File: src/rtl/rca_mult_seq_pkg.sv
// Shared definitions for the shift-add multiplier sequencer: state encoding
// and default operand width.
package rca_mult_seq_pkg;
  localparam int DEF_WIDTH = 4;

  // 2'd3 is unused and decodes back to IDLE.
  typedef enum logic [1:0] {
    S_IDLE = 2'd0,
    S_CALC = 2'd1,
    S_DONE = 2'd2
  } state_e;
endpackage

File: src/rtl/rca_mult_dp.sv
// Multiplier datapath: M/Q/ACC registers, the adder operand muxing, the
// shift of {cout,sum,Q}, and the product register.
module rca_mult_dp
  import rca_mult_seq_pkg::*;
#(
  parameter int WIDTH = DEF_WIDTH
) (
  input  logic               clk,
  input  logic               rst_n,
  input  logic               load,
  input  logic               calc,
  input  logic               last,
  input  logic [WIDTH-1:0]   a_in,
  input  logic [WIDTH-1:0]   b_in,
  input  logic [WIDTH-1:0]   add_sum,
  input  logic               add_cout,
  output logic [WIDTH-1:0]   add_a,
  output logic [WIDTH-1:0]   add_b,
  output logic [2*WIDTH-1:0] product
);
  logic [WIDTH-1:0]   m_q, q_q, acc_q;
  logic [WIDTH-1:0]   acc_d, q_d;
  logic [2*WIDTH-1:0] product_q;

  // Operands are forced to zero outside CALC so the adder stays quiet.
  assign add_a = calc ? acc_q : '0;
  assign add_b = (calc && q_q[0]) ? m_q : '0;

  assign acc_d   = {add_cout, add_sum[WIDTH-1:1]};
  assign q_d     = {add_sum[0], q_q[WIDTH-1:1]};
  assign product = product_q;

  always_ff @(posedge clk or negedge rst_n) begin
    if (!rst_n) begin
      m_q       <= '0;
      q_q       <= '0;
      acc_q     <= '0;
      product_q <= '0;
    end else if (load) begin
      m_q   <= a_in;
      q_q   <= b_in;
      acc_q <= '0;
    end else if (calc) begin
      acc_q <= acc_d;
      q_q   <= q_d;
      if (last) product_q <= {acc_d, q_d};
    end
  end
endmodule

File: src/rtl/rca_mult_seq.sv
// Shift-add unsigned multiplier sequencer driving an external combinational
// ripple-carry adder; one multiplier bit retired per clock.
module rca_mult_seq
  import rca_mult_seq_pkg::*;
#(
  parameter int WIDTH = DEF_WIDTH,
  parameter int CNT_W = 3
) (
  input  logic               clk,
  input  logic               rst_n,
  input  logic               start,
  input  logic [WIDTH-1:0]   a_in,
  input  logic [WIDTH-1:0]   b_in,
  output logic               busy,
  output logic               done,
  output logic [2*WIDTH-1:0] product,
  output logic [WIDTH-1:0]   add_a,
  output logic [WIDTH-1:0]   add_b,
  output logic               add_cin,
  input  logic [WIDTH-1:0]   add_sum,
  input  logic               add_cout
);
  state_e             state_q, state_d;
  logic [CNT_W-1:0]   cnt_q, cnt_d;
  logic               load, calc, last;

  assign calc    = (state_q == S_CALC);
  assign load    = (state_q == S_IDLE) && start;
  assign last    = calc && (cnt_q == CNT_W'(WIDTH-1));
  assign busy    = calc;
  assign done    = (state_q == S_DONE);
  assign add_cin = 1'b0;

  always_comb begin
    state_d = state_q;
    cnt_d   = cnt_q;
    case (state_q)
      S_IDLE: if (start) begin
        state_d = S_CALC;
        cnt_d   = '0;
      end
      S_CALC: begin
        cnt_d = cnt_q + 1'b1;
        if (last) state_d = S_DONE;
      end
      S_DONE:  state_d = S_IDLE;
      default: state_d = S_IDLE;
    endcase
  end

  always_ff @(posedge clk or negedge rst_n) begin
    if (!rst_n) begin
      state_q <= S_IDLE;
      cnt_q   <= '0;
    end else begin
      state_q <= state_d;
      cnt_q   <= cnt_d;
    end
  end

  rca_mult_dp #(.WIDTH(WIDTH)) u_dp (
    .clk      (clk),
    .rst_n    (rst_n),
    .load     (load),
    .calc     (calc),
    .last     (last),
    .a_in     (a_in),
    .b_in     (b_in),
    .add_sum  (add_sum),
    .add_cout (add_cout),
    .add_a    (add_a),
    .add_b    (add_b),
    .product  (product)
  );
endmodule

File: config.mk
export PLATFORM = asap7
export DESIGN_NAME = rca_mult_seq
export DESIGN_NICKNAME = d
export VERILOG_FILES = /design/src/rtl/rca_mult_seq_pkg.sv /design/src/rtl/rca_mult_dp.sv /design/src/rtl/rca_mult_seq.sv
export SDC_FILE = /design/constraint.sdc
export NUM_CORES = 1
export LEC_CHECK = 0
export BUFFER_PORTS_ARGS = -buffer_cell BUFx2_ASAP7_75t_R
export CORE_MARGIN = 3
export CORE_UTILIZATION = 53
export CORNER = WC
export DETAILED_ROUTE_END_ITERATION = 8
export PLACE_DENSITY = 0.8
export REMOVE_ABC_BUFFERS = 1
export SETUP_SLACK_MARGIN = 50.0
export SYNTH_ARGS = -nofsm -noshare
export SYNTH_HDL_FRONTEND = slang
export SYNTH_SLANG_ARGS = --single-unit
File: constraint.sdc
# times in ps, capacitances in fF
create_clock -name clk -period 360 [get_ports clk]
set_clock_uncertainty 20 [all_clocks]
set_input_delay 36 -clock clk [delete_from_list [all_inputs] [get_ports clk]]
set_output_delay 36 -clock clk [all_outputs]
set_load 2 [all_outputs]
### Word-level counts from Yosys, hierarchy flattened

Cells that the tools add are included.

| storage, ports and cells | value |
|---|---|
| bits of input ports | 16 |
| word-level logic and storage cells | 33 |
| output and inout port bits | 19 |
| bits in registers | 25 |

| cells by class | value |
|---|---|
| bitwise operators | 1 |
| $add $sub $neg | 1 |
| muxes and demuxes | 11 |
| eq/ne operators | 5 |
| reductions and logical operators | 9 |

Operator list:

| kind | count |
|---|---|
| $mux W4 | 6 |
| $pmux W3 S2 | 1 |
| $mux W2 | 2 |
| $pmux W2 S2 | 1 |
| $reduce_and A2 Y1 | 2 |
| $reduce_bool A2 Y1 | 2 |
| $add A3 B1 Y3 const B | 1 |
| $eq A3 B2 Y1 const B | 1 |
| $logic_and A1 B1 Y1 | 3 |
| $mux W3 | 1 |
| $reduce_and A3 Y1 | 1 |
| $eq A2 B1 Y1 const B | 1 |
| $eq A2 B2 Y1 const B | 1 |
| $logic_not A2 Y1 | 1 |
| $ne A2 B1 Y1 const B | 1 |
| $ne A2 B2 Y1 const B | 1 |
| $not A1 Y1 | 1 |

### Longest topological paths before layout

Gate-level depths: netlist (run 1).

| depth | value |
|---|---|
| word-level depth | 4 |
| gate-level depth with buffers | 6 |
| depth with buffers taken out | 4 |

### Cells and area by module

From an unflattened synthesis (run 1), not the netlist that was laid out.

| unflattened totals | value |
|---|---|
| cell total of the unflattened synthesis | 131 |
| area, all modules | 18.969 um^2 |

Modules (own cells, without submodules):

| module | instances | cells each | area an instance (um^2) | seq. area each (um^2) |
|---|---|---|---|---|
| rca_mult_dp | 1 | 101 | 14.974 | 7.582 |
| rca_mult_seq | 1 | 30 | 3.995 | 1.895 |

### Worst setup path after synthesis (run 1)

Ideal clock, no wire load.

| timing path | value |
|---|---|
| path kind | flip-flop to flip-flop |
| from | register state_q[0] |
| to | register u_dp.product_q[0] (netlist: u_dp.product[0]) |
| setup slack | 13.4 ps |
| period minus slack after synthesis | 346.6 ps |
| stages on the path, launching flop included | 6 |
| library setup time | 37.6 ps |
| required time | 302.4 ps |
| arrival | 289.0 ps |
| buffers on the path | 2 |
| path through | DFFASRHQNx1 -> BUFx4f -> OR5x1 -> BUFx6f -> AND2x2 -> AOI21x1 |

| between the ends | value |
|---|---|
| cells in the longest elaborated chain, start to end | 4 |
| elaborated cells on any way between the ends | 6 |
| those cells by class | eq/ne: 1; bitwise: 1; reduce/logical: 4 |

Ends and longest elaborated chain:

| what | line | source |
|---|---|---|
| start: declaration | rca_mult_seq.sv:23 | `state_e state_q, state_d;` |
| start signal: assignment | rca_mult_seq.sv:56 | `state_q <= state_d;` |
| $logic_not A2 Y1 | rca_mult_seq.sv:28 | `assign load = (state_q == S_IDLE) && start;` |
| $logic_and A1 B1 Y1 | rca_mult_seq.sv:28 |  |
| $not A1 Y1 (no line) | -- |  |
| $reduce_and A3 Y1 (no line) (*) | -- |  |
| end signal: assignment | rca_mult_dp.sv:46 | `if (last) product_q <= {acc_d, q_d};` |
| end: declaration | rca_mult_dp.sv:23 | `logic [2*WIDTH-1:0] product_q;` |

Every way passes the cells marked *; elsewhere a longest branch is shown, timed or not.
A chain may end at the register's enable or synchronous reset.

### Worst setup path in the final report (run 1)

| timing path | value |
|---|---|
| from | register state_q[0] |
| to | output port done |

| between the ends | value |
|---|---|
| cells in the longest elaborated chain, start to end | 1 |

Ends and longest elaborated chain:

| what | line | source |
|---|---|---|
| $eq A2 B2 Y1 | rca_mult_seq.sv:31 | `assign done = (state_q == S_DONE);` |
| end: declaration | rca_mult_seq.sv:15 | `output logic done,` |

No other way between the ends.

==> run_results.csv, run 1 <==
group,metric,value,unit
placed_design,port_buffers,33,
critical_path,crit_path_max_fanout,8,
layout,nets,249,
die,die_x,11.8,um
power_and_ir_drop,power.density,14400,mW/mm2
run_status,failed_checks,"negative hold slack, negative setup slack",
routing,m4WireLength,67,um
sta,tightestPinTransition,168,ps
yosys,async_reset_ff_frac,1.00,
die,core-area,31.2,um2
sta,final-max-slew-violation-count,0,
clock_tree,cts_max_level,1,
critical_path,end_kind,"output port",
yosys,synth_most_common_cell,"DFFASRHQNx1",
yosys,synth_compound_area_frac,0.174,
power_and_ir_drop,power.total,0.000402,W
routing,routed_via_density,5.93,
critical_path,crit_type,"flop to output port",
min_path,worstHoldPathType,"input port to async pin",
sta,worst_slack,-48.9,ps
yosys,synth_common_cells,"DFFASRHQNx1 (25), INVx1 (21), AO21x1 (9), NOR2x1 (9)",
yosys,synth_area_leaders,"DFFASRHQNx1 (53%), INVx1 (5.1%), AO21x1 (4.4%), NOR2x1 (4.4%), AND2x2 (3.9%)",
yosys,synth_comb_area_leader,"compound AO/OA/AOI/OAI gates",
yosys,syn_inst,124,
power_and_ir_drop,p_leak,304,nW
grt,grt_pass1_wl,782,um
yosys,syn_area,17.9,um2
die,start_util,0.574,
yosys,synth-seq-cells,25,
routing,m2Wirelength,156,um
critical_path,cp_slowest_cell,"DFFASRHQNx1",
run,drv_cap,0,
layout,instances_no_fill,272,
grt,grt_overflow_total,0,
placed_design,gp_congestion,0.469,
sta,hold_ws,-0.338,ps
yosys,ys_seq_area_frac,0.529,
layout,area_growth_syn_to_layout,55.4,%
critical_path,max_stage_delay,116,ps
clock_tree,cts_buffers,3,
sta,fin_crit_sh,1.14,
clock_tree,cts.sinks,25,
critical_path,cp.required,304,ps
clock_tree,insertion_delay,78,ps
yosys,ys_warn_count,1,
die,die-area,140,um2
routing,wl_m3,276,um
yosys,synth_fa_ha_area_frac,0,
critical_path,crit_buf_inv,3,
sta,finalHoldViolCount,1,
critical_path,path_cells,"BUFx3 -> BUFx2 -> AND2x2 -> BUFx2",
yosys,synth_top_area_cell,"DFFASRHQNx1",
layout,fin_util,0.893,
routing,ant_nets,0,
layout,diodes,0,
power_and_ir_drop,peakVddDrop,11.4,mV
routing,routed_wirelength,532,um
critical_path,cp-start-kind,"flop",
yosys,postSynthAreaPerCell,0.145,um2
yosys,ys.flop_type,"DFFASRHQNx1",
placed_design,dp_cells,215,
run_status,status,"finished, violations left",
die,io-pin-count,35,
yosys,synth_cell_type_count,29,
sta,max_slew_margin,0.475,
placed_design,place_ws,-5.31,ps
sta,layout_min_cycle_time,409,ps
yosys,yosysTopAreaCellShare,0.529,
clock_tree,clk_path_buf_depth,2,
grt,grt_usage,0.0435,
critical_path,crit_family,"buffers and inverters",
clock_tree,cts.reportedPaths.clkPinSlew,71,ps
die,row_count,20,
layout,layout-drive-gt1-share,0.504,
routing,detail_route.first_pass.iterations,4,
clock_tree,root_buffer,"BUFx2",
grt,grt_max_degree,26,
yosys,yosys.area_share.simple,0.172,
placed_design,hpwlAfterDp,319,um
routing,wire_per_inst,1.96,um
sta,max_freq,2.45,GHz
routing,drtIter0Drc,53,
die,dieHeight,11.8,um
yosys,synth-xor-area-share,0,
clock_tree,cts_tree,"built",
critical_path,arrival,353,ps
routing,drc,0,
sta,rsz0062_at_grt,"true",
sta,setup_viol_count_final,20,
critical_path,crit_top_cell,"BUFx2",
routing,route.vias.total,1613,
grt,grt_pass1_vias,1542,
## stage by stage
step,setup TNS [ps],instance area (um2)
CTS,-366,27.1
detailed placement,-19.8,22.0
global placement,0,22.0
floorplan,-969,17.9
global route,-645,27.8
finish,-517,27.8
## registers in the layout (all words and copies together), names as in the netlist
| name | cells |
|---|---|
| state_q | 2 |
| u_dp.product | 8 |
| cnt_q | 3 |
| u_dp.q_q | 4 |
| u_dp.m_q | 4 |
| u_dp.acc_q | 4 |
## layout by cell type, fill, tap and decap left out, types with 3 or more instances in the layout
master,instances
AND2x4,3
AO32x1,4
NOR2x1,9
BUFx2,65
INVx1,20
BUFx3,14
BUFx6f,13
AO21x1,9
AND2x2,6
AND3x1,7
AO21x2,5
TIEHIx1,25
DFFASRHQNx1,25
## worst register-to-register path: stages, from the launching register on
cell and delay, ps:
DFFASRHQNx1 109, BUFx3 37, INVx3 12, BUFx6f 29, BUFx6f 26, BUFx6f 23
OAI21x1 34, OR2x2 44, AO21x1 30
## power by group
| group | total (W) | switching, W | internal (W) |
|---|---|---|---|
| clock network | 0.0000289 | 0.0000208 | 0.00000803 |
| registers | 0.000125 | 0.0000179 | 0.000107 |
| logic | 0.000249 | 0.000109 | 0.000139 |
| total | 0.000402 | 0.000148 | 0.000254 |
## cell families (layout without fill, tap and decap cells)
kind of cell | Yosys count | in the layout
buffers and inverters | 35 | 117
DFF | 25 | 25
AOI/OAI and AO/OA | 28 | 29
other | 2 | 26
and+or+nand+nor | 34 | 35
## final timing paths
path / end / cells past startpoint / slack [ps] / start
hold / removal: cnt_q[1] / 3 / -0.3 / rst_n
min in group clk: u_dp.m_q[3] / 4 / 9 / a_in[3]
setup reg to reg: cnt_q[1] / 8 / -30 / state_q[0]
setup / recovery: done / 4 / -49 / state_q[0]
hold reg to reg: u_dp.product[0] / 1 / 63 / u_dp.q_q[1]
max in group asynchronous: u_dp.q_q[1] / 3 / 273 / rst_n
## area by class of cell
| cell class | count | area (um2) |
|---|---|---|
| Clock buffer | 3 | 0.219 |
| Sequential cell | 25 | 9.48 |
| Timing Repair Buffer | 90 | 7.90 |
| Fill cell | 108 | 3.35 |
| Inverter | 23 | 1.12 |
| Multi-Input combinational cell | 64 | 6.74 |
| Tie cell | 26 | 1.14 |
| Tap cell | 40 | 1.17 |
| Clock inverter | 1 | 0.0875 |
## metal layers
metal,track usage,share of wire,vias to the layer above
M7,0,0,-
M3,0.0943,0.52,143
M1,-,-,587
M2,0.0813,0.29,852
M4,0.0167,0.13,31
M5,0.0190,0.060,0
M6,0,0,0
## timing repair
action	4_1_cts	5_1_grt
resized for setup	47	3
hold endpoints to repair	40	0
setup buffers	19	6
setup endpoints to repair	34	38
hold buffers	25	0
pin swaps	18	11
gates cloned	2	1
(Power assumes the default switching activity.)
==> run 2: changes to the inputs <==
CORE_UTILIZATION = 57   (was 53)
PLACE_DENSITY = 0.85   (was 0.8)
clock period = 490 ps   (was 360 ps; I/O delays follow)
==> run_results.csv, run 2 (synthesis results as in run 1) <==
group,metric,value,unit
power_and_ir_drop,power.density,10200,mW/mm2
run,drv_cap,0,
critical_path,reg2reg_depth,4,
clock_tree,cts.sinks,25,
min_path,hold_depth,3,
sta,finalHoldViolCount,0,
critical_path,max_stage_delay,119,ps
routing,routed_via_density,5.77,
layout,final_cell_mix,"BUFx2 (56), DFFASRHQNx1 (25), TIEHIx1 (25)",
routing,drc,0,
grt,grt_pass1_wl,611,um
critical_path,path_cells,"INVx1 -> AND3x1 -> BUFx2",
layout,layout-drive-gt1-share,0.394,
clock_tree,root_buffer,"BUFx2",
sta,fin_crit_sh,0.863,
layout,fillers,122,
grt,grt_usage,0.0357,
layout,area_growth_syn_to_layout,29.7,%
critical_path,cp-start-kind,"flop",
layout,regArea,9.48,um2
clock_tree,cts_buffers,3,
layout,mostFrequentLayoutCell,"BUFx2",
grt,grt_max_degree,26,
sta,rsz0062_at_grt,"true",
clock_tree,insertion_delay,72,ps
layout,fin_util,0.815,
die,row_count,19,
placed_design,gp_congestion,0.489,
min_path,worstHoldPathType,"input port to flop",
routing,drtIter0Drc,31,
die,dieHeight,11.6,um
critical_path,end_kind,"output port",
grt,grt_overflow_total,0,
sta,max_freq,2.36,GHz
power_and_ir_drop,peakVddDrop,6.44,mV
layout,final_cell_area,23.2,um2
sta,tightestPinTransition,166,ps
placed_design,port_buffers,33,
sta,layout_min_cycle_time,423,ps
sta,setup_tns,0,ps
die,io-pin-count,35,
layout,nets,210,
run_status,status,"complete, no violations",
placed_design,hpwlAfterDp,326,um
clock_tree,cts_tree,"built",
critical_path,cp_slowest_cell,"DFFASRHQNx1",
die,die_x,11.6,um
sta,max_slew_margin,0.480,
critical_path,crit_type,"flop to output port",
critical_path,cp.required,421,ps
clock_tree,cts.reportedPaths.clkPinSlew,60,ps
sta,final-max-slew-violation-count,0,
layout,largest_reg_flops,8,
critical_path,arrival,354,ps
routing,wire_per_inst,1.76,um
grt,grt_pass1_vias,1217,
clock_tree,cts_max_level,1,
routing,route.vias.total,1332,
layout,multiInputGateArea,6.23,um2
sta,hold_ws,5.12,ps
placed_design,place_area,21.5,um2
power_and_ir_drop,p_leak,208,nW
die,start_util,0.628,
die,die-area,135,um2
layout,diodes,0,
routing,ant_nets,0,
routing,detail_route.first_pass.iterations,4,
die,core-area,28.5,um2
clock_tree,clk_path_buf_depth,2,
critical_path,crit_path_max_fanout,12,
sta,setup_viol_count_final,0,
routing,routed_wirelength,406,um
[run 2: cell types whose count changed in the layout (fill, tap and decap cells not counted), moves of 2 or more]
cell / change
BUFx2: -9
BUFx6f: -12
AND2x2: +2
BUFx3: -14
AND2x4: -2
[run 2: layout make-up]
cell class,count,share of cell area
repair buffers,53,0.169
tie cells,26,0.0489
clock buffers,4,0.0125
multi-input cells,62,0.268
inverters,23,0.0458
well taps,38,0.0477
flip-flops and latches,25,0.408
[run 2: metrics by stage]
| step | worst slack, ps | cells | power (W) |
|---|---|---|---|
| after floorplan | 57.2 | 136 | 0.000180 |
| after global placement | 116 | 209 | 0.000211 |
| after detailed placement | 111 | 209 | 0.000214 |
| after CTS | 50.3 | 227 | 0.000235 |
| after global routing | 46.5 | 231 | 0.000247 |
| final | 66.9 | 231 | 0.000236 |
[run 2: power breakdown]
part           internal (W)  total [W]  switching, W
logic             0.0000619   0.000124     0.0000620
registers         0.0000784  0.0000929     0.0000145
clock network    0.00000649  0.0000195     0.0000130
total              0.000147   0.000236     0.0000894
[run 2: critical path: cells and delay by family (launching register included)]
kind,cells,cell delay (ps)
buffers and inverters,2,108
AND/OR/NAND/NOR,1,54
flip-flops,1,119
[run 2: timing repair]
item | 4_1_cts | 5_1_grt
setup buffers | 1 | 1
hold buffers | 13 | 3
endpoints found under the setup margin | 4 | 4
resized for setup | 0 | 3
endpoints found under the hold margin | 40 | 3
[run 2: path summary, 6_finish.rpt]
path                                  start               to  slack [ps]
worst max-delay path             state_q[0]         add_a[3]          67
worst min-delay path                a_in[0]      u_dp.m_q[0]           5
worst max register to register   state_q[0]  u_dp.product[5]          71
worst min register to register  u_dp.q_q[3]  u_dp.product[2]          69
max in group asynchronous             rst_n    u_dp.acc_q[3]         387
min in group asynchronous             rst_n      u_dp.m_q[1]          14
[run 2: layer usage]
metal	track usage	wire length (um)
M2	0.0658	120
M6	0	0
M7	0	0
M5	0.0165	28
M4	0.0240	61
M3	0.0693	195
==> run 3: changes to the inputs <==
ABC_AREA = 1   (was unset)
CORE_UTILIZATION = 58   (was 57)
PLACE_DENSITY = 0.86   (was 0.85)
==> run_results.csv, run 3 <==
group,metric,value,unit
grt,grt_overflow_total,0,
yosys,yosysTopAreaCellShare,0.495,
power_and_ir_drop,p_int,0.000152,W
sta,layout_min_cycle_time,425,ps
sta,hold_ws,0.708,ps
routing,drc,0,
placed_design,gp_congestion,0.474,
power_and_ir_drop,p_leak,224,nW
power_and_ir_drop,swShare,0.419,
yosys,ys.flop_type,"DFFASRHQNx1",
yosys,syn_inst,125,
layout,nets,222,
grt,grt_usage,0.0374,
clock_tree,cts.reportedPaths.clkPinSlew,66,ps
critical_path,arrival,356,ps
critical_path,rr_endpoint,"u_dp.q_q[2]",
die,start_util,0.625,
routing,routed_via_density,5.57,
min_path,hold_depth,4,
clock_tree,root_buffer,"BUFx2",
yosys,synth_most_common_cell,"DFFASRHQNx1",
power_and_ir_drop,switchingPower,0.000110,W
critical_path,cp.required,421,ps
sta,fin_crit_sh,0.868,
critical_path,crit_path_max_fanout,9,
yosys,ys_seq_area_frac,0.495,
yosys,ys_warn_count,1,
min_path,hold_start,"add_cout",
sta,setup_viol_count_final,0,
clock_tree,insertion_delay,74,ps
clock_tree,cts_tree,"built",
yosys,async_reset_ff_frac,1.00,
yosys,synth_cell_type_count,25,
critical_path,end_kind,"output port",
clock_tree,cts_max_level,1,
yosys,synth-seq-cells,25,
power_and_ir_drop,peakVddDrop,7.07,mV
layout,area_growth_syn_to_layout,30.7,%
critical_path,crit_type,"flop to output port",
die,dieHeight,11.7,um
run_status,status,"complete, no violations",
layout,layout-drive-gt1-share,0.390,
power_and_ir_drop,power.share.clock,0.097,
routing,drtIter0Drc,24,
grt,grt_pass1_vias,1387,
layout,fillers,143,
yosys,synth_common_cells,"DFFASRHQNx1 (25), INVx1 (21), OAI21x1 (21)",
sta,max_freq,2.35,GHz
die,row_count,20,
placed_design,port_buffers,33,
layout,final_cell_mix,"BUFx2 (60), DFFASRHQNx1 (25), TIEHIx1 (25)",
sta,max_slew_margin,0.432,
grt,grt_pass1_wl,673,um
die,die_x,11.7,um
clock_tree,cts.sinks,25,
die,die-area,138,um2
routing,routed_wirelength,411,um
yosys,postSynthAreaPerCell,0.153,um2
min_path,min_to,"u_dp.product[7]",
die,io-pin-count,35,
run,drv_cap,0,
routing,m2Wirelength,115,um
routing,m4WireLength,59,um
grt,grt_max_degree,26,
layout,instances_no_fill,245,
sta,tightestPinTransition,182,ps
sta,rsz0062_at_grt,"false",
sta,setup_tns,0,ps
routing,maxUsedRoutingLayer,"M5",
layout,largest_reg_flops,8,
power_and_ir_drop,pwr-share-seq,0.357,
power_and_ir_drop,power.density,10500,mW/mm2
power_and_ir_drop,p_comb_frac,0.546,
layout,mostFrequentLayoutCell,"BUFx2",
sta,finalHoldViolCount,0,
routing,detail_route.first_pass.iterations,2,
routing,ant_nets,0,
critical_path,cp-start-kind,"flop",
yosys,synth_area_leaders,"DFFASRHQNx1 (50%), OAI21x1 (13%), INVx1 (4.8%), NOR2x1 (4.1%), OAI22x1 (3.0%)",
clock_tree,clk_path_buf_depth,2,
yosys,synth_top_area_cell,"DFFASRHQNx1",
yosys,syn_area,19.1,um2
critical_path,reg2reg_depth,4,
placed_design,dp_cells,216,
layout,diodes,0,
placed_design,hpwlAfterDp,317,um
critical_path,rrSetupSlack,120,ps
routing,wl_m3,199,um
die,core-area,30.6,um2
critical_path,reg2reg_from,"state_q[0]",
clock_tree,cts_buffers,3,
routing,route.vias.total,1364,
routing,wire_per_inst,1.68,um
sta,final-max-slew-violation-count,0,
min_path,worstHoldPathType,"input port to flop",
run 3: changes by cell type in the layout (fill, tap and decap cells not counted), sizes merged, moves of 4 or more:
cell   before  now
OAI21       1   21
NAND2       3    8
AO21       14    6
AND2        9    5
BUF        57   62
AND3        8    4
AO32        4    0
run 3: critical path: stages (launching register included):
cell and delay [ps]:
DFFASRHQNx1 104, BUFx2 55, NOR2x2 42, AND3x1 48, BUFx2 34
run 3: stage by stage:
step                       util  setup WS (ps)  cell area, um2  power [W]
after detailed placement  0.743           81.8            22.8   0.000229
after CTS                 0.817           67.4            25.0   0.000264
after global placement    0.743           88.8            22.8   0.000226
final                     0.817           64.8            25.0   0.000262
after global routing      0.817           53.9            25.0   0.000274
after floorplan               -            115            19.2   0.000197
run 3: timing repair:
item / 4_1_cts / 5_1_grt
setup endpoints to repair: 8 / 0
endpoints found under the hold margin: 42 / 0
gates resized for setup: 0 / 0
hold buffers: 16 / 0
setup buffers: 9 / 0
run 3: routing by layer:
| metal | up-vias | GRT usage |
|---|---|---|
| M7 | - | 0 |
| M6 | 0 | 0 |
| M5 | 0 | 0.0198 |
| M4 | 25 | 0.0223 |
| M3 | 91 | 0.0750 |
| M2 | 727 | 0.0667 |
| M1 | 521 | - |
run 3: cell families after synthesis:
group                  count (synthesis)  synth area share
other                                  2           0.00457
AOI/OAI and AO/OA                     36             0.214
buffers and inverters                 30             0.112
DFF                                   25             0.495
and+or+nand+nor                       32             0.174
run 3: worst max path at each step:
stage / slack (ps) / depth (start not counted) / to / from
finish: 65 / 4 / add_b[3] / state_q[0]
CTS: 67 / 4 / add_b[2] / state_q[0]
floorplan: 115 / 4 / u_dp.q_q[2] / state_q[1]
global route: 54 / 4 / add_b[3] / state_q[0]
global placement: 89 / 4 / add_a[0] / state_q[0]
detailed placement: 82 / 4 / add_a[3] / state_q[0]
run 3: area by class of cell:
| type | count | area (um2) | area share |
|---|---|---|---|
| Sequential cell | 25 | 9.48 | 0.379 |
| Multi-Input combinational cell | 68 | 7.44 | 0.297 |
| Timing Repair Buffer | 58 | 4.24 | 0.170 |
| Tap cell | 40 | 1.17 | 0.0466 |
| Inverter | 24 | 1.14 | 0.0455 |
| Tie cell | 26 | 1.14 | 0.0455 |
| Clock buffer | 4 | 0.423 | 0.0169 |
run 3: power by group through the flow:
stage / Clock, W / Combinational [W] / Sequential (W)
2_1_floorplan: 0 / 0.0000997 / 0.0000972
3_3_place_gp: 0 / 0.000127 / 0.0000985
3_5_place_dp: 0 / 0.000130 / 0.0000992
4_1_cts: 0.0000255 / 0.000144 / 0.0000936
5_1_grt: 0.0000264 / 0.000152 / 0.0000948
6_report: 0.0000255 / 0.000143 / 0.0000934
